==> config.mk <==
export PLATFORM = asap7
export DESIGN_NAME = i2c_pot_target
export DESIGN_NICKNAME = d
export VERILOG_FILES = /design/src/rtl/i2c_pot_target.sv
export SDC_FILE = /design/constraint.sdc
export NUM_CORES = 1
export LEC_CHECK = 0
export BUFFER_PORTS_ARGS = -buffer_cell BUFx4_ASAP7_75t_R
export CAP_MARGIN = 5
export CELL_PAD_IN_SITES_DETAIL_PLACEMENT = 2
export CELL_PAD_IN_SITES_GLOBAL_PLACEMENT = 2
export CORE_MARGIN = 2
export CORE_UTILIZATION = 41
export CORNER = BC
export DETAILED_ROUTE_END_ITERATION = 8
export PLACE_DENSITY = 0.88
export SYNTH_ARGS = -nofsm -noshare
export SYNTH_HDL_FRONTEND = slang
export SYNTH_SLANG_ARGS = --single-unit
==> constraint.sdc <==
# times in ps, capacitances in fF
create_clock -name clk -period 240 [get_ports clk]
set_input_delay 48 -clock clk [delete_from_list [all_inputs] [get_ports clk]]
set_output_delay 48 -clock clk [all_outputs]
set_load 5 [all_outputs]
==> src/rtl/i2c_pot_target.sv <==
// ============================================================================
// Module   : i2c_pot_target
// Brief    : I2C target emulating a DS3502 digital potentiometer (WR/CR regs).
// Revision : 1.0 - initial release
// ============================================================================
`default_nettype none

module i2c_pot_target #(
  parameter logic [6:0] DEV_ADDR   = 7'b0101000,
  parameter int         FILTER_LEN = 3,
  parameter logic [6:0] WR_RESET   = 7'h40
) (
  input  logic       clk,
  input  logic       rst,
  input  logic       scl_i,
  input  logic       sda_i,
  output logic       sda_oe,
  output logic [6:0] wiper,
  output logic [7:0] ctrl,
  output logic       wiper_upd,
  output logic       busy
);

  localparam logic [3:0] c_FLIM = 4'(FILTER_LEN - 1);

  typedef enum logic [3:0] {
    S_IDLE, S_ADDR, S_ACK_A, S_REG, S_ACK_R,
    S_WDATA, S_ACK_W, S_RDATA, S_MACK, S_IGNORE
  } state_t;

  logic [1:0] w_raw;
  logic [1:0] w_filt;
  assign w_raw = {scl_i, sda_i};

  // Per line: 2-FF synchronizer, then the level must persist FILTER_LEN clk
  generate
    for (genvar g = 0; g < 2; g++) begin : g_filt
      logic [1:0] r_sync;
      logic [3:0] r_cnt;
      logic       r_lvl;
      always_ff @(posedge clk) begin
        if (!rst) begin
          r_sync <= 2'b11;
          r_cnt  <= 4'd0;
          r_lvl  <= 1'b1;
        end else begin
          r_sync <= {r_sync[0], w_raw[g]};
          if (r_sync[1] == r_lvl) begin
            r_cnt <= 4'd0;
          end else if (r_cnt == c_FLIM) begin
            r_lvl <= r_sync[1];
            r_cnt <= 4'd0;
          end else begin
            r_cnt <= r_cnt + 4'd1;
          end
        end
      end
      assign w_filt[g] = r_lvl;
    end
  endgenerate

  logic w_scl, w_sda;
  logic r_scl_d, r_sda_d;
  assign w_scl = w_filt[1];
  assign w_sda = w_filt[0];

  always_ff @(posedge clk) begin
    if (!rst) begin
      r_scl_d <= 1'b1;
      r_sda_d <= 1'b1;
    end else begin
      r_scl_d <= w_scl;
      r_sda_d <= w_sda;
    end
  end

  logic w_start, w_stop, w_rise, w_fall;
  assign w_start = w_scl & r_scl_d & r_sda_d & ~w_sda;
  assign w_stop  = w_scl & r_scl_d & ~r_sda_d & w_sda;
  assign w_rise  = w_scl & ~r_scl_d;
  assign w_fall  = ~w_scl & r_scl_d;

  state_t     r_state;
  logic [7:0] r_shift;
  logic [7:0] r_ptr;
  logic [3:0] r_bits;
  logic       r_rw;
  logic [7:0] w_rd_data;
  logic [7:0] w_byte;

  assign w_byte = {r_shift[6:0], w_sda};

  always_comb begin
    w_rd_data = 8'h00;
    case (r_ptr)
      8'h00:   w_rd_data = {1'b0, wiper};
      8'h02:   w_rd_data = ctrl;
      default: w_rd_data = 8'h00;
    endcase
  end

  always_ff @(posedge clk) begin
    if (!rst) begin
      r_state   <= S_IDLE;
      r_shift   <= 8'h00;
      r_ptr     <= 8'h00;
      r_bits    <= 4'd0;
      r_rw      <= 1'b0;
      sda_oe    <= 1'b0;
      wiper     <= WR_RESET;
      ctrl      <= 8'h00;
      wiper_upd <= 1'b0;
      busy      <= 1'b0;
    end else begin
      wiper_upd <= 1'b0;
      // Bus conditions override bit decoding in every state
      if (w_stop) begin
        r_state <= S_IDLE;
        sda_oe  <= 1'b0;
        busy    <= 1'b0;
        r_bits  <= 4'd0;
      end else if (w_start) begin
        r_state <= S_ADDR;
        sda_oe  <= 1'b0;
        busy    <= 1'b0;
        r_bits  <= 4'd0;
      end else begin
        case (r_state)
          S_ADDR, S_REG, S_WDATA: begin
            if (w_rise) begin
              r_shift <= w_byte;
              r_bits  <= r_bits + 4'd1;
              if (r_state == S_WDATA && r_bits == 4'd7) begin
                if (r_ptr == 8'h00) begin
                  wiper     <= w_byte[6:0];
                  wiper_upd <= 1'b1;
                end else if (r_ptr == 8'h02) begin
                  ctrl <= w_byte;
                end
              end
            end else if (w_fall && r_bits == 4'd8) begin
              if (r_state == S_ADDR) begin
                if (r_shift[7:1] == DEV_ADDR) begin
                  sda_oe  <= 1'b1;
                  busy    <= 1'b1;
                  r_rw    <= r_shift[0];
                  r_state <= S_ACK_A;
                end else begin
                  r_state <= S_IGNORE;
                end
              end else if (r_state == S_REG) begin
                r_ptr   <= r_shift;
                sda_oe  <= 1'b1;
                r_state <= S_ACK_R;
              end else begin
                sda_oe  <= 1'b1;
                r_state <= S_ACK_W;
              end
            end
          end
          S_ACK_A: begin
            if (w_fall) begin
              if (r_rw) begin
                r_shift <= w_rd_data;
                sda_oe  <= ~w_rd_data[7];
                r_bits  <= 4'd1;
                r_state <= S_RDATA;
              end else begin
                sda_oe  <= 1'b0;
                r_bits  <= 4'd0;
                r_state <= S_REG;
              end
            end
          end
          S_ACK_R, S_ACK_W: begin
            if (w_fall) begin
              sda_oe  <= 1'b0;
              r_bits  <= 4'd0;
              r_state <= S_WDATA;
            end
          end
          S_RDATA: begin
            if (w_fall) begin
              if (r_bits == 4'd8) begin
                sda_oe  <= 1'b0;
                r_state <= S_MACK;
              end else begin
                sda_oe  <= ~r_shift[6];
                r_shift <= {r_shift[6:0], 1'b0};
                r_bits  <= r_bits + 4'd1;
              end
            end
          end
          // A master ACK re-enters the read-ACK slot, which reloads at the next FALL
          S_MACK: begin
            if (w_rise) begin
              if (!w_sda) begin
                r_state <= S_ACK_A;
              end else begin
                busy    <= 1'b0;
                r_state <= S_IGNORE;
              end
            end
          end
          S_IDLE, S_IGNORE: ;
          default: r_state <= S_IDLE;
        endcase
      end
    end
  end

endmodule

`default_nettype wire
==> metrics list, run 1 <==
- For this configuration, the core starts out at a cell density of 42.2%.
* Weighted congestion reported at the end of routability-driven placement: 0.572
- Initial drt markers: 128
- Using the TritonRoute via totals, the vias-per-cell ratio works out to 7.46.
- TritonCTS built the clock tree.
* M4 layer wire length in the routed design: 77 µm
* Pin count of the biggest net entering global routing: 25
- Area of the core region: 113 µm²
- CTS built an H-tree with a depth of 3.
- The setup check on the worst reg-to-reg path leaves a slack of 26 ps.
* Critical Path Start Type: register
- Synthesized instance count: 365
- Overall die area: 218 µm²
- After detailed routing, the total wire length is 1160 µm.
- Via count of the first global-routing pass: 3,438
* Number of buffers inserted during clock tree synthesis: 9
- Clock latency reported for the late side of the worst-skew pair: 47 ps
- The wire-length estimate of the detail-placed layout is 849 µm.
- The startpoint identified for the worst register-to-register timing path is r_state[1].
* Kind of capture point of the worst setup path: register
- Die Span X: 14.8 µm
- M2 WL: 457 µm
* Post-detailed-route count of antenna-violating nets: 0
- Setup TNS: 0 ps
- Achievable frequency: 4.66 GHz
* DRC viols: 0
- Distinct cell type count after synthesis: 41
* FILL cells: 696
- Sequential elements use 36.2% of the synthesized area.
- Final Critical Period: 214 ps
* Depth of the most critical reg-to-reg path: 5
- The first global-routing pass estimated 1820 µm of wire.
- In this run the tightest slew margin relative to its limit is 76.8%.
- Before antenna repair, the detailed router went through 4 iterations.
* Data required time at the worst endpoint: 279 ps
* Resized cells post-CTS: 0
* Share of synthesized registers carrying an async set or reset: 0%
- Total vias in the final route: 3,522
- For the pin with the worst max-slew slack, the measured transition is 74.2 ps.
* Total grt overflow: 0
- Post-CTS Hold Fix Bufs: 0
- Count of standard-cell rows: 39
* Share of layout cells above drive strength 1: 36.0%
- Across the run, the number of max-cap violations was 0.
- In this run the worst path has a maximum fanout of 13.
* Instance count along the most critical hold path: 2
* Net count reported at finish: 393
* Die Y: 14.8 µm
- Antenna diodes: 0
- For this design the top-level I/O count stands at 22.
* Signal arrival time at the worst endpoint: 253 ps
- Compared with the post-synthesis result, the final layout area differs by 11.7%.
- Clock tree synthesis selected as its root buffer the cell BUFx4_ASAP7_75t_R.
- Count of endpoints failing hold in the final timing report: 0
* Ys Warns: 1
- For hold timing, the worst endpoint is g_filt[0].r_sync[0].
- Buffer count from post-CTS setup fixing: 0
- Capture point of the worst reg-to-reg path: wiper[5]
- Overall power consumption after layout is estimated at 1.24 mW.
- The cell area that synthesis handed to floorplanning was 47.5 µm².
- Clock-pin slew was measured on the worst setup and hold paths at 17 ps.
* Number of register bits inferred by synthesis: 59
- The multi-input combinational cells in the finished layout cover a total of 26.1 µm².
- Number of max-slew violations in the final report: 0
- Summing all flip-flop and latch instances after layout gives 17.2 µm².
- Maximum ir drop on the vdd rail: 0.00675 V
- Setup violations remaining at the end of the flow were counted as 0.
* Most instantiated flip-flop cell in the synthesis netlist: DFFHQNx1_ASAP7_75t_R
- Average routed wire per standard cell: 2.46 µm
- The number of nets in the synthesized netlist is 369.
- Power density normalized to cell area: 23,400 nW/µm²
- The clock net in this run drives a total of 59 sinks.
- The routed design uses 602 µm of M3 wire.
- The final critical path takes up 89.4% of the cycle.
- Category of the critical setup timing path: register to register
* Skew final: 3.24 ps
- The count of buffers added on input and output ports is 21.
- Worst hold start: sda_i
- Global router's overall resource usage: 6.61%
* Cell leakage power: 35.4 nW
* Setup repair after global routing missed its margin: no
- Clock buffer depth: 2
- Result of the run: completed
* Mean Syn Cell Area: 0.130 µm²
- Worst Hold Class: input pin to register
==> layout by cell type, fill, tap and decap left out, drive strengths merged, types with 8 or more instances in the layout <==
master and count:
OA211 34, NAND2 49, DFFHQN 59, INV 53, AO32 12, OR2 8
BUF 44, OR4 9, AND4 11, OA21 8, OR3 14, AND3 14
AND2 24
==> worst max-delay path, stage by stage, from the launching register on <==
cell and delay (ps):
DFFHQNx1_ASAP7_75t_R 63, INVx8_ASAP7_75t_R 12, OR4x1_ASAP7_75t_R 31, OR5x2_ASAP7_75t_R 59, NAND2x1_ASAP7_75t_R 14, OA211x2_ASAP7_75t_R 21
==> per-stage QoR <==
step | std cells | area [µm²] | util (%) | setup WS [ps] | hold WS, ps
6_report | 472 | 53.0 | 47.1 | 25.5 | 19.9
2_1_floorplan | 365 | 47.5 | - | 34.4 | 30.4
4_1_cts | 472 | 53.0 | 47.1 | 28.5 | 18.4
3_5_place_dp | 456 | 50.9 | 45.2 | 27.0 | 31.2
5_1_grt | 472 | 53.0 | 47.1 | 22.2 | 16.3
3_3_place_gp | 456 | 50.9 | 45.2 | 29.2 | 31.1
==> flip-flops by register name (all words and copies together), names as in the netlist <==
name / cells
g_filt.r_lvl: 2
wiper: 7
r_state: 4
r_bits: 4
r_scl_d: 1
g_filt.r_cnt: 8
g_filt.r_sync: 4
wiper_upd: 1
r_shift: 8
busy: 1
r_ptr: 8
r_sda_d: 1
sda_oe: 1
r_rw: 1
ctrl: 8
==> worst max-delay path by stage <==
stage / start / endpoint / slack, ps / depth (start not counted)
final: r_state[1] / wiper[5] / 26 / 5
after global routing: r_state[1] / wiper[5] / 22 / 5
after CTS: r_state[1] / wiper[5] / 28 / 5
after detailed placement: r_state[1] / wiper[5] / 27 / 5
after global placement: r_scl_d / r_state[0] / 29 / 5
after floorplan: r_state[3] / wiper[4] / 34 / 6
==> kinds of logic after synthesis <==
logic type | count (synthesis) | synth area share (%)
AND/OR/NAND/NOR | 148 | 30.6
AO/OA/AOI/OAI | 82 | 21.7
buffers and inverters | 68 | 8.78
flip-flops | 59 | 36.2
XOR/XNOR | 7 | 2.39
adder cells (fa/ha/maj) | 1 | 0.276
==> synthesized netlist by cell type (2+ instances only) <==
cell type,instances,area share [%]
XNOR2x2_ASAP7_75t_R,2,0.68
OA21x2_ASAP7_75t_R,8,1.7
BUFx6f_ASAP7_75t_R,4,1.2
NAND3x1_ASAP7_75t_R,4,1.4
AO32x1_ASAP7_75t_R,12,2.9
AND5x2_ASAP7_75t_R,3,1.8
NAND2x1_ASAP7_75t_R,49,9.0
INVx2_ASAP7_75t_R,2,0.25
AOI22x1_ASAP7_75t_R,2,0.61
AO21x1_ASAP7_75t_R,6,1.1
OR3x1_ASAP7_75t_R,14,2.6
BUFx3_ASAP7_75t_R,4,0.74
OR5x1_ASAP7_75t_R,4,0.98
AND3x1_ASAP7_75t_R,13,2.4
AND4x1_ASAP7_75t_R,11,2.4
AO31x2_ASAP7_75t_R,4,2.0
OR2x2_ASAP7_75t_R,8,1.5
DFFHQNx1_ASAP7_75t_R,59,36
AND2x2_ASAP7_75t_R,24,4.4
AO221x1_ASAP7_75t_R,7,2.1
INVx1_ASAP7_75t_R,47,4.3
AND5x1_ASAP7_75t_R,3,0.74
BUFx2_ASAP7_75t_R,9,1.4
OAI21x1_ASAP7_75t_R,3,0.74
NOR3x1_ASAP7_75t_R,2,0.68
OA211x2_ASAP7_75t_R,34,8.4
XOR2x2_ASAP7_75t_R,4,1.4
OR4x1_ASAP7_75t_R,9,1.9
NOR2x1_ASAP7_75t_R,2,0.37
==> where the power goes <==
group	internal, mW	switching, mW	total [mW]
Sequential	0.418	0.0443	0.462
Clock	0.202	0.159	0.361
Combinational	0.198	0.219	0.417
Total	0.817	0.423	1.24
==> layout make-up <==
| type | count | share of cell area [%] |
|---|---|---|
| flip-flops and latches | 59 | 32.4 |
| well taps | 78 | 4.29 |
| multi-input cells | 238 | 49.2 |
| clock inverters | 3 | 0.550 |
| repair buffers | 31 | 5.69 |
| clock buffers | 13 | 3.44 |
| inverters | 50 | 4.37 |
==> routing by layer <==
metal,vias up,share of wire [%],track usage [%]
M7,-,0,0
M6,0,0,0
M5,0,2.0,1.81
M4,27,6.6,1.85
M3,145,52,14.0
M2,1997,39,14.2
M1,1353,-,-
(Power assumes the default switching activity.)
==> run 2, diff against run 1 <==
PLACE_DENSITY = 0.8   (was 0.88)
==> run 2 against run 1 <==
Critical path depth unchanged; hold slack got worse by 0.64 ps; critical endpoint is now wiper[4]; power down 7.0%.
==> metrics list, run 2 (same netlist as run 1, synthesis figures left out) <==
- The data required time at the worst endpoint was 280 ps (about the same).
- Number of vias per cell: 7.50 (+0.55%)
- Max Cap Viol: 0 (unchanged)
- Kind of capture point of the worst setup path: register
- Buffer count from post-CTS setup fixing: 0 (unchanged)
- The row count came to 39 (unchanged).
- The total wire length after detailed routing is 1170 µm (+1.2%).
- Hold slack: 19.3 ps (-0.642 ps)
* Category of the critical setup timing path: register to register
- Commonest non-fill, non-tap cell in the layout: DFFHQNx1_ASAP7_75t_R
- Crit path largest cell delay: 63 ps (about the same)
- The floorplan die area came to 218 µm² (unchanged).
- Relative contribution of sequential cells to total power: 39.9% (+2.6 points)
* Post-detailed-route count of antenna-violating nets: 0 (unchanged)
- The total internal power is 0.727 mW (-11%).
* Switching power: 0.426 mW (+0.72%)
- Final Critical Period: 214 ps (-0.118 ps)
* Total vias in the final route: 3,564 (+1.2%)
- Pin count of the biggest net entering global routing: 28 (+12%)
- The path class of the tightest hold or removal check is input pin to register.
* Depth of the most critical reg-to-reg path: 5 (unchanged)
- STA classifies the critical path startpoint as a register.
- The worst hold path terminates at g_filt[0].r_sync[0].
* Share of total power in combinational logic: 36.1% (+2.4 points)
- The routability congestion estimate is 0.598 (+4.6%).
- The global-route wire length before repair is 1820 µm (-0.27%).
* Clock buffer depth: 2 (unchanged)
* Average routed wire per standard cell: 2.47 µm (+0.57%)
- Die Y: 14.8 µm (unchanged)
* Initial drt markers: 103 (-20%)
- Reg-to-Reg Start: r_state[1]
* Instance count along the most critical hold path: 2 (unchanged)
- The CTS H-tree depth is 3 (unchanged).
* Capture point of the worst reg-to-reg path: wiper[4]
- DRC viols: 0 (unchanged)
- The floorplan die width came to 14.8 µm (unchanged).
- Root cell of the clock tree: BUFx4_ASAP7_75t_R
- Number of search-and-repair iterations in the first detailed-routing pass: 4 (unchanged)
- Result of the run: completed
- The clock share of power came to 24.0% (-5.1 points).
- TritonCTS built the clock tree.
- Signal arrival time at the worst endpoint: 254 ps (about the same)
- The number of buffers inserted by port buffering was 21 (unchanged).
- Worst-case register-to-register setup slack: 26 ps (about the same)
* Clock transition at the register clock pins on the worst setup and hold paths after CTS: 18 ps (about the same)
- The final hold violation count is 0 (unchanged).
* Setup repair after global routing missed its margin: no
- Post-CTS Hold Fix Bufs: 0 (unchanged)
- Syn-to-layout area delta: 11.5%
- The starting utilization of the core area is 42.2% (unchanged).
* Skew final: 3.18 ps (-0.0629 ps)
- Setup TNS: 0 ps (unchanged)
* Cell leakage power: 35.2 nW (-0.60%)
- The achievable frequency came to 4.67 GHz (about the same).
- Clock latency reported for the late side of the worst-skew pair: 47 ps (about the same)
- The HPWL reported at the end of detailed placement came to 876 µm (+3.2%).
- Antenna diodes: 0 (unchanged)
- Total grt overflow: 0 (unchanged)
* Maximum ir drop on the vdd rail: 0.00758 V (+12%)
- The final count of negative-setup-slack endpoints came to 0 (unchanged).
- The final worst-path cycle share was 89.3% (about the same).
- Measured slew at the worst slew-check pin: 62.0 ps (-12.2 ps)
- The total power density per cell area was 21,800 nW/µm² (-6.8%).
- The number of gates given a new drive strength after cts is 0 (unchanged).
- # clock sinks: 59 (unchanged)
- Via count of the first global-routing pass: 3,428 (-0.29%)
- The share of post-route cells with drive strength above 1 was 36.5% (+0.48 points).
- The net total in the final layout came to 396 (+0.76%).
- The signal on the critical path passes through INVx8 > OR4x1 > OR5x2 > NAND2x1 > OA211x2.
- The number of buffers created by CTS is 9 (unchanged).
* Sw frac: 36.9% (+2.8 points)
- The normalized max-slew margin came to 80.6% (+3.8 points).
- Number of max-slew violations in the final report: 0 (unchanged)
- The maximum fanout along the worst path came to 13 (unchanged).
- Worst hold start: sda_i
- The core area is 113 µm² (unchanged).
- For this design, the slowest cell found on the critical path is DFFHQNx1_ASAP7_75t_R.
- Most used cells in the layout excluding fill and tap cells: DFFHQNx1_ASAP7_75t_R (59), NAND2x1_ASAP7_75t_R (49), INVx1_ASAP7_75t_R (47)
- Global router's overall resource usage: 6.63% (+0.015 points)
- The I/O pin total came to 22 (unchanged).
-- run 2: cell count changes in the layout (fill, tap and decap cells not counted), sizes merged --
cell | previous run | this run
INV | 53 | 56
BUF | 44 | 43
CKINVDC | 0 | 1
-- run 2: area by class of cell --
type / count / area (µm²)
Multi-Input combinational cell: 238 / 26.1
Inverter: 50 / 2.32
Tap cell: 78 / 2.27
Clock inverter: 7 / 0.831
Timing Repair Buffer: 34 / 3.28
Sequential cell: 59 / 17.2
Fill cell: 733 / 59.6
Clock buffer: 9 / 0.919
-- run 2: worst max path at each step --
stage	slack, ps	to	startpoint
floorplan	34	wiper[4]	r_state[3]
global placement	29	wiper[5]	r_state[1]
detailed placement	26	wiper[4]	r_state[1]
CTS	29	wiper[4]	r_state[1]
global route	23	r_shift[7]	r_state[2]
finish	26	wiper[4]	r_state[1]
-- run 2: power groups by stage --
stage	registers [mW]	logic (mW)	clock network [mW]
floorplan	0.459	0.380	0
global placement	0.473	0.408	0
detailed placement	0.474	0.411	0
CTS	0.460	0.413	0.278
global route	0.462	0.433	0.290
finish	0.460	0.416	0.277
-- run 2: critical path: cells and delay by family, from the launching register on --
kind	cells	cell delay, ps
AND/OR/NAND/NOR	3	105
flip-flops	1	63
buffers and inverters	1	11
AO/OA/AOI/OAI	1	21
-- run 2: metal layers --
metal | wire length [µm] | GRT usage, % | up-vias
M1 | - | - | 1359
M2 | 474 | 14.5 | 2018
M3 | 597 | 13.8 | 163
M4 | 79 | 2.05 | 24
M5 | 21 | 1.68 | 0
M6 | 0 | 0 | 0
M7 | 0 | 0 | -
-- run 2: through the flow --
stage               worst slack [ps]  utilization, %  instances  power (mW)  area, µm²
floorplan                       34.4               -        365       0.839       47.5
global placement                28.7            45.5        459       0.881       51.2
detailed placement              26.1            45.5        459       0.884       51.2
CTS                             29.4            47.0        475        1.15       52.9
global route                    22.9            47.0        475        1.19       52.9
finish                          25.6            47.0        475        1.15       52.9
==> run 3, diff against run 2 <==
CORE_MARGIN = 0.75   (was 2)
CORE_UTILIZATION = 42   (was 41)
CTS_BUF_LIST = BUFx2_ASAP7_75t_R   (was not set)
PLACE_DENSITY = 0.82   (was 0.8)
==> run 3 against run 2 <==
Sequential cell count stayed put; setup slack worse by 6.4 ps; first-iteration DRC count rose by 37%; clock skew rose by 1.6 ps; final cell count decreased by 1.1%; maximum frequency down 2.9%; non-clock buffer count fell by 5; critical path depth stayed put; register-to-register slack got worse by 6 ps; routed wire length is 7.7% lower; global-route usage grew 2.6 points; critical path type unchanged.
==> metrics list, run 3 (same netlist as run 1, synthesis figures left out) <==
- The run finished with clean final reports.
- TritonCTS built the clock tree.
- Buffer count from post-CTS setup fixing: 0 (unchanged)
- The global routing usage summed across all routing layers is 9.24% (+2.6 points).
* Setup repair after global routing missed its margin: no
- IO buf count: 21 (unchanged)
- First-pass GRT wire length: 1740 µm (-4.4%)
* Initial drt markers: 141 (+37%)
* Average routed wire per standard cell: 2.30 µm (-6.7%)
- The detailed-route via count is 3,454 (-3.1%).
- The power share of the combinational group was 36.6% (+0.5 points).
- Total grt overflow: 0 (unchanged)
- The M3 wire length is 537 µm (-10%).
- The final worst-path cycle share came to 92.0% (+2.7 points).
- The maximum fanout along the worst path is 13 (unchanged).
- Switching power: 0.412 mW (-3.3%)
* Hold-critical path endpoint: g_filt[0].r_sync[0]
- Count of endpoints failing hold in the final timing report: 0 (unchanged)
- The total internal power is 0.683 mW (-6.1%).
* Pin count of the biggest net entering global routing: 27 (-3.6%)
* Syn-to-layout area delta: 9.49%
- # clock sinks: 59 (unchanged)
* Clock transition at the register clock pins on the worst setup and hold paths after CTS: 28 ps (+10 ps)
* Maximum ir drop on the vdd rail: 0.00614 V (-19%)
- Post-detailed-route count of antenna-violating nets: 0 (unchanged)
- The library cells used most frequently in the layout, excluding fill and tap cells, are DFFHQNx1_ASAP7_75t_R (59), NAND2x1_ASAP7_75t_R (49), INVx1_ASAP7_75t_R (47).
* Via count of the first global-routing pass: 3,343 (-2.5%)
- Leaving out fill and tap cells, the most frequent cell in the layout is DFFHQNx1_ASAP7_75t_R.
- The total wire length after detailed routing was 1080 µm (-7.7%).
- The number of gates given a new drive strength after cts was 0 (unchanged).
- Max H-tree Level: 3 (unchanged)
- The I/O pin total is 22 (unchanged).
* Detailed Place HPWL: 790 µm (-9.8%)
- The tree is rooted in a BUFx2_ASAP7_75t_R.
- Kind of capture point of the worst setup path: register
- The setup slack of the most critical reg-to-reg path is 19 ps (-6 ps).
* Final Critical Period: 221 ps (+6.37 ps)
- The critical path data arrival time was 260 ps (+6 ps).
- The share of post-route cells with drive strength above 1 was 35.7% (-0.81 points).
- Setup Viol. Count Final: 0 (unchanged)
- Portion of total power attributed to the clock network: 21.2% (-2.8 points)
- The switching power as a share of total power came to 37.6% (+0.69 points).
- The data required time at the worst endpoint came to 279 ps (about the same).
- Weighted congestion reported at the end of routability-driven placement: 0.583 (-2.6%)
- Clock latency reported for the late side of the worst-skew pair: 49 ps (about the same)
- The core area was 111 µm² (-1.0%).
- DRC viols: 0 (unchanged)
- The total power density per cell area was 21,000 nW/µm² (-3.4%).
- Post-CTS Hold Fix Bufs: 0 (unchanged)
- The first-pass iteration count of the detailed router came to 4 (unchanged).
- Tracing the worst setup path back leads to its startpoint at r_state[1].
* Net count reported at finish: 391 (-1.3%)
- Relative contribution of sequential cells to total power: 42.2% (+2.3 points)
* Instance count along the most critical hold path: 2 (unchanged)
* Measured slew at the worst slew-check pin: 74.1 ps (+12.1 ps)
- The row count is 39 (unchanged).
- The wire length the detailed router placed on M2 came to 454 µm (-4.2%).
* Worst Hold Class: input pin to register
- Depth of the most critical reg-to-reg path: 5 (unchanged)
- The starting utilization of the core area came to 42.6% (+0.43 points).
- The number of maximum-capacitance violations came to 0 (unchanged).
* Skew final: 4.81 ps (+1.63 ps)
* M4 layer wire length in the routed design: 70 µm (-11%)
* Final core occ: 46.7% (-0.37 points)
- Die Span X: 12.1 µm (-18%)
- The number of buffers between clock root and the deepest sink was 2 (unchanged).
- Relative slew slack: 76.8% (-3.8 points)
* Category of the critical setup timing path: register to register
- Number of max-slew violations in the final report: 0 (unchanged)
- Critical Path Start Type: register
* Achievable frequency: 4.53 GHz (-2.9%)
- Capture point of the worst reg-to-reg path: wiper[3]
* Setup TNS: 0 ps (unchanged)
* Reg-to-Reg Start: r_state[1]
- The number of inserted diodes is 0 (unchanged).
* Worst hold start: sda_i
- Number of vias per cell: 7.35 (-2.1%)
- Overall die area: 147 µm² (-32%)
- The leakage power of the design was 34.1 nW (-2.9%).
- Die Y: 12.1 µm (-18%)
- The number of buffers created by CTS came to 9 (unchanged).
run 3: critical path: stages (launching register included):
cell                  delay (ps)
DFFHQNx1_ASAP7_75t_R          70
INVx8_ASAP7_75t_R             12
OR4x1_ASAP7_75t_R             30
OR5x2_ASAP7_75t_R             59
NAND2x1_ASAP7_75t_R           14
OA211x2_ASAP7_75t_R           21
run 3: worst max-delay path by stage:
stage	end	slack (ps)	cells after the start
detailed placement	wiper[5]	21	5
floorplan	wiper[4]	34	6
global route	wiper[1]	16	5
global placement	wiper[5]	25	5
finish	wiper[3]	19	5
CTS	wiper[3]	22	5
run 3: routing by layer:
layer / up-vias / GRT usage [%] / share of wire, %
M4: 28 / 2.31 / 6.5
M3: 145 / 18.5 / 50
M6: 0 / 0 / 0
M7: - / 0 / 0
M5: 0 / 2.42 / 1.8
M2: 1932 / 21.9 / 42
M1: 1349 / - / -
run 3: power by group through the flow:
stage               clock, mW  sequential [mW]  combinational, mW
global placement            0            0.476              0.397
finish                  0.232            0.462              0.401
floorplan                   0            0.459              0.380
CTS                     0.234            0.462              0.401
global route            0.248            0.464              0.420
detailed placement          0            0.477              0.399
run 3: through the flow:
step                      hold WS (ps)  power, mW  setup slack, ps  std cells  area (µm²)
after floorplan                   30.4      0.839             34.4        365        47.5
after global placement            30.7      0.873             24.9        454        50.8
after detailed placement          31.5      0.875             21.4        454        50.8
after CTS                         16.2       1.10             22.4        470        52.0
after global routing              13.2       1.13             16.2        470        52.0
final                             17.4       1.09             19.3        470        52.0
run 3: cell type report:
type,count,area (µm²)
fill,735,59.5
multi-input combinational,238,26.1
sequential,59,17.2
timing repair buffer,29,2.84
inverter,50,2.32
tap,78,2.27
clock buffer,10,0.729
clock inverter,6,0.510
